$ cat src/rtl/vram_arbiter.sv
// rtl/vram_arbiter.sv - single-port VRAM arbiter: scanout > game read > buffered game write (optional VRAM_STALL_STATS_EN)
module vram_arbiter #(
  parameter int ADDR_W  = 15,
  parameter int DATA_W  = 8,
  parameter int FIFO_AW = 2
) (
  input  logic              CLK_VGA,
  input  logic              RST_VGA,
  input  logic              SCAN_REQ,
  input  logic [ADDR_W-1:0] SCAN_ADDR,
  output logic              SCAN_VALID,
  output logic [DATA_W-1:0] SCAN_DATA,
  input  logic              RD_VALID,
  output logic              RD_READY,
  input  logic [ADDR_W-1:0] RD_ADDR,
  output logic              RD_RVALID,
  output logic [DATA_W-1:0] RD_RDATA,
  input  logic              WR_VALID,
  output logic              WR_READY,
  input  logic [ADDR_W-1:0] WR_ADDR,
  input  logic [DATA_W-1:0] WR_DATA,
  output logic              MEM_EN,
  output logic              MEM_WE,
  output logic [ADDR_W-1:0] MEM_ADDR,
  output logic [DATA_W-1:0] MEM_WDATA,
  input  logic [DATA_W-1:0] MEM_RDATA,
  output logic              FIFO_EMPTY
`ifdef VRAM_STALL_STATS_EN
  ,output logic [15:0]      STALL_CNT
`endif
);

  localparam int DEPTH = 1 << FIFO_AW;

  logic                run_q;
  logic [FIFO_AW:0]    wr_ptr_q, wr_ptr_d;
  logic [FIFO_AW:0]    rd_ptr_q, rd_ptr_d;
  logic                scan_vld_q, scan_vld_d;
  logic                rd_vld_q, rd_vld_d;
  logic [ADDR_W-1:0]   fifo_addr_q [DEPTH];
  logic [DATA_W-1:0]   fifo_data_q [DEPTH];

  logic                empty, full, push, pop;
  logic                scan_gnt, rd_gnt;
  logic [FIFO_AW-1:0]  head_idx;

  assign empty    = (wr_ptr_q == rd_ptr_q);
  assign full     = (wr_ptr_q[FIFO_AW] != rd_ptr_q[FIFO_AW]) &&
                    (wr_ptr_q[FIFO_AW-1:0] == rd_ptr_q[FIFO_AW-1:0]);
  assign head_idx = rd_ptr_q[FIFO_AW-1:0];

  // Strict-priority grant; run_q keeps the RAM quiet until the first edge after reset release
  always_comb begin
    scan_gnt  = 1'b0;
    rd_gnt    = 1'b0;
    pop       = 1'b0;
    MEM_EN    = 1'b0;
    MEM_WE    = 1'b0;
    MEM_ADDR  = SCAN_ADDR;
    MEM_WDATA = fifo_data_q[head_idx];
    if (run_q) begin
      if (SCAN_REQ) begin
        scan_gnt = 1'b1;
        MEM_EN   = 1'b1;
      end else if (RD_VALID && empty) begin
        rd_gnt   = 1'b1;
        MEM_EN   = 1'b1;
        MEM_ADDR = RD_ADDR;
      end else if (!empty) begin
        pop      = 1'b1;
        MEM_EN   = 1'b1;
        MEM_WE   = 1'b1;
        MEM_ADDR = fifo_addr_q[head_idx];
      end
    end
  end

  // Writes are held off while a read waits for the drain so the read cannot starve
  assign WR_READY   = run_q && !full && !(RD_VALID && !empty);
  assign push       = WR_VALID && WR_READY;
  assign RD_READY   = rd_gnt;
  assign FIFO_EMPTY = empty;
  assign SCAN_DATA  = MEM_RDATA;
  assign RD_RDATA   = MEM_RDATA;
  assign SCAN_VALID = scan_vld_q;
  assign RD_RVALID  = rd_vld_q;

  // Next-state for pointers and the read-valid pulses
  always_comb begin
    wr_ptr_d   = push ? wr_ptr_q + {{FIFO_AW{1'b0}}, 1'b1} : wr_ptr_q;
    rd_ptr_d   = pop  ? rd_ptr_q + {{FIFO_AW{1'b0}}, 1'b1} : rd_ptr_q;
    scan_vld_d = scan_gnt;
    rd_vld_d   = rd_gnt;
  end

  // Control state, cleared asynchronously
  always_ff @(posedge CLK_VGA or negedge RST_VGA) begin
    if (!RST_VGA) begin
      run_q      <= 1'b0;
      wr_ptr_q   <= '0;
      rd_ptr_q   <= '0;
      scan_vld_q <= 1'b0;
      rd_vld_q   <= 1'b0;
    end else begin
      run_q      <= 1'b1;
      wr_ptr_q   <= wr_ptr_d;
      rd_ptr_q   <= rd_ptr_d;
      scan_vld_q <= scan_vld_d;
      rd_vld_q   <= rd_vld_d;
    end
  end

  // FIFO payload storage; contents are meaningless once the pointers are reset
  always_ff @(posedge CLK_VGA) begin
    if (push) begin
      fifo_addr_q[wr_ptr_q[FIFO_AW-1:0]] <= WR_ADDR;
      fifo_data_q[wr_ptr_q[FIFO_AW-1:0]] <= WR_DATA;
    end
  end

`ifdef VRAM_STALL_STATS_EN
  logic [15:0] stall_cnt_q, stall_cnt_d;

  // Saturating count of cycles a write was offered but refused
  always_comb begin
    stall_cnt_d = stall_cnt_q;
    if (WR_VALID && !WR_READY && stall_cnt_q != 16'hFFFF)
      stall_cnt_d = stall_cnt_q + 16'd1;
  end

  // Stall counter register
  always_ff @(posedge CLK_VGA or negedge RST_VGA) begin
    if (!RST_VGA) stall_cnt_q <= 16'd0;
    else          stall_cnt_q <= stall_cnt_d;
  end

  assign STALL_CNT = stall_cnt_q;
`endif

endmodule

$ cat config.mk
export PLATFORM = asap7
export DESIGN_NAME = vram_arbiter
export DESIGN_NICKNAME = d
export VERILOG_FILES = /design/src/rtl/vram_arbiter.sv
export SDC_FILE = /design/constraint.sdc
export NUM_CORES = 1
export LEC_CHECK = 0
export BUFFER_PORTS_ARGS = -buffer_cell BUFx2_ASAP7_75t_R
export CAP_MARGIN = 20
export CELL_PAD_IN_SITES_DETAIL_PLACEMENT = 0
export CELL_PAD_IN_SITES_GLOBAL_PLACEMENT = 1
export CORE_ASPECT_RATIO = 0.75
export CORE_MARGIN = 0.75
export CORE_UTILIZATION = 48
export CORNER = WC
export CTS_CLUSTER_DIAMETER = 5
export DETAILED_ROUTE_END_ITERATION = 8
export HOLD_SLACK_MARGIN = 2.0
export PLACE_DENSITY_LB_ADDON = 0.2
export SLEW_MARGIN = 20
export SYNTH_ARGS = -nofsm -noshare
export SYNTH_HDL_FRONTEND = slang
export SYNTH_SLANG_ARGS = --single-unit
$ cat constraint.sdc
# times in ps, capacitances in fF
create_clock -name CLK_VGA -period 1407 [get_ports CLK_VGA]
set_input_delay 281.4 -clock CLK_VGA [delete_from_list [all_inputs] [get_ports CLK_VGA]]
set_output_delay 281.4 -clock CLK_VGA [all_outputs]
set_load 5 [all_outputs]
Yosys cells after proc, flatten, opt, wreduce, memory -nomap -nowiden:

Memory sizes are Yosys's and may differ from the RTL's.
Index checks and enable logic that the tools add are counted.

* add/subtract/negate cells: 2
* multipliers: 0
* divide/modulo/power cells: 0
* magnitude comparators: 0
* eq/ne operators: 3
* shifts and indexed selects: 0
* muxes and demuxes: 18
* bitwise gates (word level): 0
* reductions and logical operators: 9

Operators with widths (count)
* $mux W15: 4
* $mux W1: 14
* $add A3 B1 Y3 const B: 2
* $logic_and A1 B1 Y1: 6
* $eq A3 B3 Y1: 1
* $logic_not A1 Y1: 3
* $eq A2 B2 Y1: 1
* $ne A1 B1 Y1: 1

* bits in registers: 9
* latch bits: 0
* bits in writable memories: 92
* ROM bits: 0
* input port bits: 66
* output and inout port bits: 46
* word-level logic and storage cells: 39
* memories: 2

Memories
* fifo_addr_q: depth 4, width 15, read ports 1, clocked after Yosys merged registers in 0, write ports 1, line 40 `logic [ADDR_W-1:0] fifo_addr_q [DEPTH];`
* fifo_data_q: depth 4, width 8, read ports 1, clocked after Yosys merged registers in 0, write ports 1, line 41 `logic [DATA_W-1:0] fifo_data_q [DEPTH];`

Longest topological paths before layout:

Gate-level depths: netlist of run 1.

* depth in word-level cells: 8
* mapped depth: 7
* gate-level depth less buffers: 4

Worst setup path after synthesis of run 1:

OpenSTA, ideal clock, no wires.

* path type: input -> output
* from: input port SCAN_REQ
* to: output port MEM_ADDR[10]
* data arrival time: 509.1 ps
* data required time: 1125.6 ps
* path slack: 616.5 ps
* cell stages on the path: 5
* buffers on the path: 2
* path through: OR2x2 -> BUFx2 -> AOI21x1 -> BUFx2 -> OA22x2

* cells in the longest elaborated chain, start to end: 2

RTL lines
* from (decl): line 9 `input logic SCAN_REQ,`
* $mux W15: line 62 `if (SCAN_REQ) begin`
* $mux W15: line 61 `if (run_q) begin`
* to (decl): line 24 `output logic [ADDR_W-1:0] MEM_ADDR,`

Every way passes these cells.

Worst setup path in the final report of run 1:

* from: register rd_ptr_q[1]
* to: output port MEM_ADDR[9]

* cells in the longest elaborated chain, start to end: 5
* elaborated cells between the ends (all ways): 7
* classes of those cells: 1 x eq/ne; 4 x mux; 1 x reduce/logical; 1 x memory

RTL lines
* from (decl): line 37 `logic [FIFO_AW:0] rd_ptr_q, rd_ptr_d;`
* from (signal assigned): line 107 `rd_ptr_q <= rd_ptr_d;`
* $mem_v2 Z4 W15 / $eq A3 B3 Y1 (equally long branches)
* $mux W15 / $logic_and A1 B1 Y1 (equally long branches): line 69, 65
* $mux W15 *: line 65 `end else if (RD_VALID && empty) begin`
* $mux W15 *: line 62
* $mux W15 *: line 61

Mark *: on every way between the ends. The rest lies on a longest branch, timed or not.

==> flow_summary.rst, run 1 <==
.. list-table::
   :header-rows: 1

   * - Metric
     - Value
   * - Critical Path Start Type
     - flop
   * - Number of cell instances on the worst register-to-register path
     - 6
   * - Global-route wire length before repair
     - 2850 µm
   * - Layout cell share with drive strength beyond 1
     - 51.5%
   * - CTS Buf Count
     - 9
   * - Crit path arrival time
     - 723 ps
   * - Post-route minimum period
     - 1004 ps
   * - Worst Slack Setup Final
     - 403 ps
   * - Cell area after placement
     - 83.4 µm²
   * - Startpoint of the lowest-slack hold path
     - fifo_data_q[3][0]
   * - Pin count of the biggest net entering global routing
     - 99
   * - Clock net sink count
     - 101
   * - Internal Dissipation
     - 0.242 mW
   * - FMAX
     - 996 MHz
   * - Worst slack, placed
     - 510 ps
   * - DIE HEIGHT
     - 12.6 µm
   * - Tightest Pin Transition
     - 239 ps
   * - Portion of the post-synthesis area used by sequential elements
     - 38.4%
   * - Cell at the root of the clock tree
     - BUFx4_ASAP7_75t_R
   * - Category of the worst setup path capture point
     - output port
   * - Clock tree from TritonCTS
     - done
   * - Vias
     - 6213
   * - Via-per-instance ratio
     - 8.15
   * - Number of placement rows
     - 40
   * - Class of the most critical hold timing path
     - reg2reg
   * - P_sw
     - 0.145 mW
   * - Power per Cell Area
     - 4510 mW/mm²
   * - Die outline area
     - 205 µm²
   * - DIE WIDTH
     - 16.3 µm
   * - Comb power frac
     - 53.7%
   * - Total routed wirelength
     - 1860 µm
   * - Sum of M4 wire segment lengths after detailed routing
     - 230 µm
   * - Routability Congestion
     - 0.540
   * - Switching Share
     - 37.4%
   * - Cell area after technology mapping
     - 78.8 µm²
   * - Maximum buffer depth of the clock tree
     - 2
   * - Post-route M2 wirelength
     - 799 µm
   * - Number of max-slew violations in the final report
     - 0
   * - Worst Hold Path Cells
     - 2
   * - RSZ-0062 raised after global routing
     - false
   * - Postcts setup bufs
     - 0
   * - Area growth from synthesis to final layout
     - 9.15%
   * - Htree depth
     - 3
   * - Core box area
     - 159 µm²
   * - M3 wire length
     - 790 µm
   * - Worst-path maximum fanout
     - 23
   * - Mean instance size in the synthesized netlist
     - 0.126 µm²
   * - Number of max-cap violations
     - 0
   * - Number of cells produced by synthesis
     - 628
   * - Critical path start-end classification
     - reg2out
   * - Leak
     - 1050 nW
   * - Synth warnings
     - 1
   * - Layout Skew
     - 7.92 ps
   * - Antenna-violating nets left
     - 0
   * - # setup viols final
     - 0
   * - Fraction of the cycle the final worst path needs
     - 71.4%
   * - Worst IR Drop VDD
     - 0.00140 V
   * - Number of unique standard cell types used by synthesis
     - 29
   * - Area of all placed cells without fillers
     - 86.1 µm²
   * - Hold Fails Final Rpt
     - 0
   * - Max layer used
     - M5
   * - Cts hold-fix bufs
     - 0
   * - Part of the power in the clock network
     - 9.8%
   * - FF-to-FF Start
     - rd_ptr_q[1]
   * - Cell types occupying the most area after synthesis
     - DFFHQNx1_ASAP7_75t_R 34%, OA211x2_ASAP7_75t_R 19%, AO21x2_ASAP7_75t_R 7.1%
   * - Synth top area share
     - 34.0%
   * - Required time worst endpoint
     - 1126 ps
   * - DRC violation count after routing
     - 0
   * - Initial Utilization
     - 49.5%
   * - Count of input and output buffers
     - 87
   * - Cell type with the largest total area after synthesis
     - DFFHQNx1_ASAP7_75t_R
   * - Worst reg2reg endpoint
     - fifo_addr_q[2][0]
   * - Antenna diodes
     - 0
   * - Start point of the critical path
     - rd_ptr_q[1]
   * - Post-detailed-route wirelength per cell
     - 2.45 µm
   * - Iteration-0 DRC Markers
     - 172
   * - Worst-Skew Late Latency
     - 97 ps
   * - Ports placed on the boundary
     - 112
   * - Final HPWL from detailed placement
     - 1150 µm
   * - Seq pwr share
     - 36.4%
   * - Flop2flop setup slack
     - 574 ps
   * - Net count reported at finish
     - 744
   * - Normalized max-slew margin
     - 25.2%
   * - Post-Route Setup TNS
     - 0 ps
   * - GRT Resource Usage Total
     - 10.9%
   * - Clock slew at reported path FFs
     - 44 ps
   * - Count of instances resized after the clock tree is built
     - 0
   * - Length of the first detailed-routing pass in iterations
     - 4
   * - Crit path to
     - MEM_ADDR[9]
   * - Number of global-route vias before repair
     - 5383
   * - Flop and latch count out of synthesis
     - 101
   * - Grt total ovfl
     - 0
   * - Run status
     - finished, final reports clean
[cell usage in the layout (no fill, tap or decap), drive strengths merged]
master | synthesis | final
OA211 | 130 | 130
BUF | 76 | 121
AO21 | 109 | 109
INV | 100 | 100
DFFHQN | 92 | 92
NAND2 | 40 | 40
OA33 | 15 | 15
OA22 | 15 | 15
NOR2 | 13 | 13
TIEHI | 1 | 10
DFFASRHQN | 9 | 9
XNOR2 | 6 | 6
AND2 | 4 | 4
OAI21 | 4 | 4
XOR2 | 3 | 3
AND3 | 2 | 2
OR2 | 2 | 2
AND4 | 1 | 1
AOI21 | 1 | 1
AND5 | 1 | 1
AOI211 | 1 | 1
OA21 | 1 | 1
OR3 | 1 | 1
OR4 | 1 | 1
[power groups by stage]
stage	Sequential [mW]	Clock, mW	Combinational (mW)
final	0.142	0.0381	0.209
after global routing	0.143	0.0404	0.217
after CTS	0.142	0.0383	0.204
after detailed placement	0.145	0	0.203
after global placement	0.144	0	0.199
after floorplan	0.139	0	0.181
[sequential cells by signal, indices dropped and copies added, names as in the netlist]
signal,cells
wr_ptr_q,3
fifo_data_q,32
fifo_addr_q,60
rd_ptr_q,3
run_q,1
RD_RVALID,1
SCAN_VALID,1
[kinds of logic (layout without fill, tap and decap cells)]
| family | Yosys count | count (layout) | share of synthesized area, % |
|---|---|---|---|
| AOI/OAI and AO/OA | 276 | 276 | 39.0 |
| buffers and inverters | 176 | 221 | 13.2 |
| DFF | 101 | 101 | 38.4 |
| and+or+nand+nor | 65 | 65 | 7.51 |
| xor gates and xnor gates | 9 | 9 | 1.87 |
| other | 1 | 10 | 0.0555 |
[critical path, stage by stage, from the launching register on]
cell and delay, ps:
DFFASRHQNx1_ASAP7_75t_R 190, XNOR2x1_ASAP7_75t_R 82, AND3x1_ASAP7_75t_R 51, BUFx2_ASAP7_75t_R 87, AOI21x1_ASAP7_75t_R 102, OA22x2_ASAP7_75t_R 68
BUFx2_ASAP7_75t_R 44
[per-stage QoR]
stage,util (%),instances,hold WS [ps],total power [mW]
global route,54.0,762,101,0.401
CTS,53.5,758,96.8,0.384
global placement,51.8,736,96.5,0.344
floorplan,-,637,94.2,0.320
detailed placement,52.4,743,96.0,0.348
finish,54.0,762,96.7,0.388
[worst min path at each step]
stage | to | slack, ps
after floorplan | fifo_data_q[3][0] | 94
after global placement | fifo_addr_q[2][7] | 97
after detailed placement | fifo_data_q[3][0] | 96
after CTS | fifo_data_q[3][0] | 97
after global routing | fifo_addr_q[2][8] | 101
final | fifo_data_q[3][0] | 97
[metal layers]
layer	up-vias	GRT usage, %
M3	476	18.8
M7	-	0
M4	77	3.70
M6	0	0
M1	2274	-
M2	3386	28.9
M5	0	2.60
[area by class of cell]
class / count / area, µm²
Clock buffer: 15 / 1.71
Sequential cell: 101 / 30.2
Timing Repair Buffer: 106 / 8.84
Multi-Input combinational cell: 350 / 38.1
Inverter: 100 / 4.37
Tie cell: 10 / 0.437
Fill cell: 862 / 73.2
Tap cell: 80 / 2.33
[cell usage after synthesis]
cell type                count
AND2x2_ASAP7_75t_R           4
AND3x1_ASAP7_75t_R           2
AND4x1_ASAP7_75t_R           1
AND5x2_ASAP7_75t_R           1
AO21x1_ASAP7_75t_R          54
AO21x2_ASAP7_75t_R          55
AOI211x1_ASAP7_75t_R         1
AOI21x1_ASAP7_75t_R          1
BUFx2_ASAP7_75t_R           61
BUFx3_ASAP7_75t_R            9
BUFx4f_ASAP7_75t_R           2
BUFx6f_ASAP7_75t_R           4
DFFASRHQNx1_ASAP7_75t_R      9
DFFHQNx1_ASAP7_75t_R        92
INVx1_ASAP7_75t_R          100
NAND2x1_ASAP7_75t_R         40
NOR2x1_ASAP7_75t_R          13
OA211x2_ASAP7_75t_R        130
OA21x2_ASAP7_75t_R           1
OA22x2_ASAP7_75t_R          15
OA33x2_ASAP7_75t_R          15
OAI21x1_ASAP7_75t_R          4
OR2x2_ASAP7_75t_R            2
OR3x1_ASAP7_75t_R            1
OR4x1_ASAP7_75t_R            1
TIEHIx1_ASAP7_75t_R          1
XNOR2x1_ASAP7_75t_R          2
XNOR2x2_ASAP7_75t_R          4
XOR2x2_ASAP7_75t_R           3
Power figures use the tool's default switching activity.
==> inputs of run 2 (changes only) <==
CORE_UTILIZATION = 44   (was 48)
clock period = 1025 ps   (was 1407 ps; I/O delays follow)
==> run 2 against run 1 <==
Compared with the run above:
- final cell count increased by 0.39%
- global-route usage decreased by 0.92 points
- clock-buffer cell count unchanged
- combinational power increased by 37%
- first-iteration DRC count increased by 38%
- total power increased by 36%
- non-clock buffer count decreased by 2
- critical endpoint is now MEM_ADDR[4]
- largest cell class unchanged
==> flow_summary.rst, run 2 (synthesized netlist as in run 1, its figures left out) <==
.. list-table::
   :header-rows: 1

   * - Metric
     - Value
   * - Run status
     - finished, final reports clean
   * - Number of placement rows
     - 42 (+5.0%)
   * - DIE HEIGHT
     - 13.1 µm (+3.9%)
   * - Required time worst endpoint
     - 820 ps (-306 ps)
   * - Cell area after placement
     - 82.8 µm² (-0.70%)
   * - Global-route wire length before repair
     - 2760 µm (-3.2%)
   * - RSZ-0062 raised after global routing
     - false
   * - Post-detailed-route wirelength per cell
     - 2.38 µm (-2.7%)
   * - Ports placed on the boundary
     - 112 (unchanged)
   * - Core box area
     - 175 µm² (+10%)
   * - Final HPWL from detailed placement
     - 1150 µm (-0.44%)
   * - Net count reported at finish
     - 742 (-0.27%)
   * - Total routed wirelength
     - 1820 µm (-2.4%)
   * - DIE WIDTH
     - 17.0 µm (+4.0%)
   * - Antenna diodes
     - 0 (unchanged)
   * - Die outline area
     - 222 µm² (+8.1%)
   * - CTS Buf Count
     - 9 (unchanged)
   * - Layout Skew
     - 8.03 ps (+0.118 ps)
   * - Comb power frac
     - 54.5% (+0.8 points)
   * - P_sw
     - 0.198 mW (+36%)
   * - Sum of M4 wire segment lengths after detailed routing
     - 227 µm (-1.3%)
   * - M3 wire length
     - 777 µm (-1.6%)
   * - Area growth from synthesis to final layout
     - 8.51%
   * - Vias
     - 6023 (-3.1%)
   * - Layout Cells excl Fill
     - 765 (+0.39%)
   * - Cell mode on critical path
     - BUFx2_ASAP7_75t_R
   * - Worst slack, placed
     - 246 ps (-264 ps)
   * - GRT Resource Usage Total
     - 9.99% (-0.92 points)
   * - Hold Fails Final Rpt
     - 0 (unchanged)
   * - # setup viols final
     - 0 (unchanged)
   * - Initial Utilization
     - 45.0% (-4.5 points)
   * - Number of max-slew violations in the final report
     - 0 (unchanged)
   * - Post-route M2 wirelength
     - 772 µm (-3.4%)
   * - Cell breakdown of the critical path
     - XNOR2x1 > AND3x1 > BUFx2 > AOI21x1 > OA22x2 > BUFx2
   * - Worst-path maximum fanout
     - 23 (unchanged)
   * - Class of the most critical hold timing path
     - reg2reg
   * - Part of the power in the clock network
     - 9.1% (-0.7 points)
   * - Grt total ovfl
     - 0 (unchanged)
   * - Clock tree from TritonCTS
     - done
   * - Commonest non-fill, non-tap cells in the layout
     - 130 x OA211x2_ASAP7_75t_R, 101 x BUFx2_ASAP7_75t_R, 99 x INVx1_ASAP7_75t_R
   * - Antenna-violating nets left
     - 0 (unchanged)
   * - Worst IR Drop VDD
     - 0.00216 V (+55%)
   * - FMAX
     - 1110 MHz
   * - Count of instances resized after the clock tree is built
     - 0 (unchanged)
   * - Htree depth
     - 3 (unchanged)
   * - Flip-flop count of the largest register after layout
     - 60 (unchanged)
   * - Worst Slack Setup Final
     - 121 ps (-282 ps)
   * - Normalized max-slew margin
     - 28.9% (+3.7 points)
   * - Leak
     - 1020 nW (-3.0%)
   * - Max stage delay on crit path
     - 170 ps (-20 ps)
   * - Power per Cell Area
     - 6160 mW/mm² (+37%)
   * - Tightest Pin Transition
     - 228 ps (-11.7 ps)
   * - Cell at the root of the clock tree
     - BUFx4_ASAP7_75t_R
   * - Seq pwr share
     - 36.4% (about the same)
   * - Length of the first detailed-routing pass in iterations
     - 4 (unchanged)
   * - Cell with the biggest individual delay on the critical path
     - DFFASRHQNx1_ASAP7_75t_R
   * - Number of max-cap violations
     - 0 (unchanged)
   * - Switching Share
     - 37.5% (+0.092 points)
   * - Via-per-instance ratio
     - 7.87 (-3.4%)
   * - Clock net sink count
     - 101 (unchanged)
   * - Count of input and output buffers
     - 87 (unchanged)
   * - Post-Route Setup TNS
     - 0 ps (unchanged)
   * - Routability Congestion
     - 0.563 (+4.3%)
   * - Worst-Skew Late Latency
     - 97 ps (about the same)
   * - Crit path arrival time
     - 699 ps (-24 ps)
   * - Clock slew at reported path FFs
     - 41 ps (-3 ps)
   * - Number of global-route vias before repair
     - 5306 (-1.4%)
   * - Area of all placed cells without fillers
     - 85.5 µm² (-0.59%)
   * - Area of the multi-input gates
     - 38.1 µm² (unchanged)
   * - Pin count of the biggest net entering global routing
     - 95 (-4.0%)
   * - Iteration-0 DRC Markers
     - 237 (+38%)
   * - Internal Dissipation
     - 0.328 mW (+36%)
   * - Postcts setup bufs
     - 0 (unchanged)
   * - Top cell family by delay on the critical path
     - compound AO/OA/AOI/OAI gates
   * - Sequential cell area
     - 30.2 µm² (unchanged)
   * - Critical Path Start Type
     - flop
   * - Post-route minimum period
     - 904 ps
   * - Critical path start-end classification
     - reg2out
   * - DRC violation count after routing
     - 0 (unchanged)
   * - Placed Cells incl. Taps
     - 743 (unchanged)
   * - Cts hold-fix bufs
     - 0 (unchanged)
   * - Layout cell share with drive strength beyond 1
     - 51.5% (+0.076 points)
   * - Number of filler cells placed in the layout
     - 953 (+11%)
   * - Maximum buffer depth of the clock tree
     - 2 (unchanged)
   * - Most common library cell in the layout ignoring fill and taps
     - OA211x2_ASAP7_75t_R
   * - Fraction of the cycle the final worst path needs
     - 88.2%
   * - Category of the worst setup path capture point
     - output port
   * - Number of buffer and inverter instances along the worst setup path
     - 2 (unchanged)
-- run 2: final cells by class --
class | instances | area share [%]
tap | 84 | 2.86
sequential | 101 | 35.4
clock inverter | 1 | 0.0852
clock buffer | 15 | 1.74
inverter | 100 | 5.13
multi-input combinational | 350 | 44.6
timing repair buffer | 104 | 9.75
tie | 10 | 0.511
-- run 2: worst min-delay path: stages (launching register included) --
cell                  delay (ps)
DFFHQNx1_ASAP7_75t_R          77
INVx1_ASAP7_75t_R             15
AO21x1_ASAP7_75t_R            31
-- run 2: worst paths after layout --
| check | start | cells after the start | slack, ps | endpoint |
|---|---|---|---|---|
| max in group asynchronous | RST_VGA | 1 | 897 | rd_ptr_q[0] |
| worst max register to register | rd_ptr_q[0] | 6 | 362 | fifo_data_q[1][6] |
| worst min-delay path | fifo_addr_q[2][4] | 2 | 97 | fifo_addr_q[2][4] |
| worst max-delay path | rd_ptr_q[0] | 6 | 121 | MEM_ADDR[4] |
| worst min register to register | fifo_addr_q[2][4] | 2 | 97 | fifo_addr_q[2][4] |
| min in group asynchronous | RST_VGA | 1 | 101 | wr_ptr_q[1] |
-- run 2: per-stage QoR --
step                util (%)  power (mW)  hold slack [ps]
floorplan                  -       0.439             94.2
global placement        47.3       0.471             96.4
detailed placement      47.3       0.473             96.7
CTS                     48.2       0.519             97.3
global route            48.8       0.546             92.7
finish                  48.8       0.527             96.6
-- run 2: power by group through the flow --
stage          clock, mW  sequential (mW)  combinational [mW]
2_1_floorplan          0            0.191               0.248
3_3_place_gp           0            0.196               0.275
3_5_place_dp           0            0.196               0.276
4_1_cts           0.0488            0.192               0.278
5_1_grt           0.0514            0.194               0.300
6_report          0.0481            0.192               0.287
-- run 2: per-layer routing --
| metal | up-vias | track usage (%) | part of all wire [%] |
|---|---|---|---|
| M7 | - | 0 | 0 |
| M6 | 0 | 0 | 0 |
| M5 | 0 | 2.12 | 2.3 |
| M4 | 74 | 4.10 | 12 |
| M3 | 429 | 17.2 | 43 |
| M2 | 3250 | 25.7 | 42 |
| M1 | 2270 | - | - |
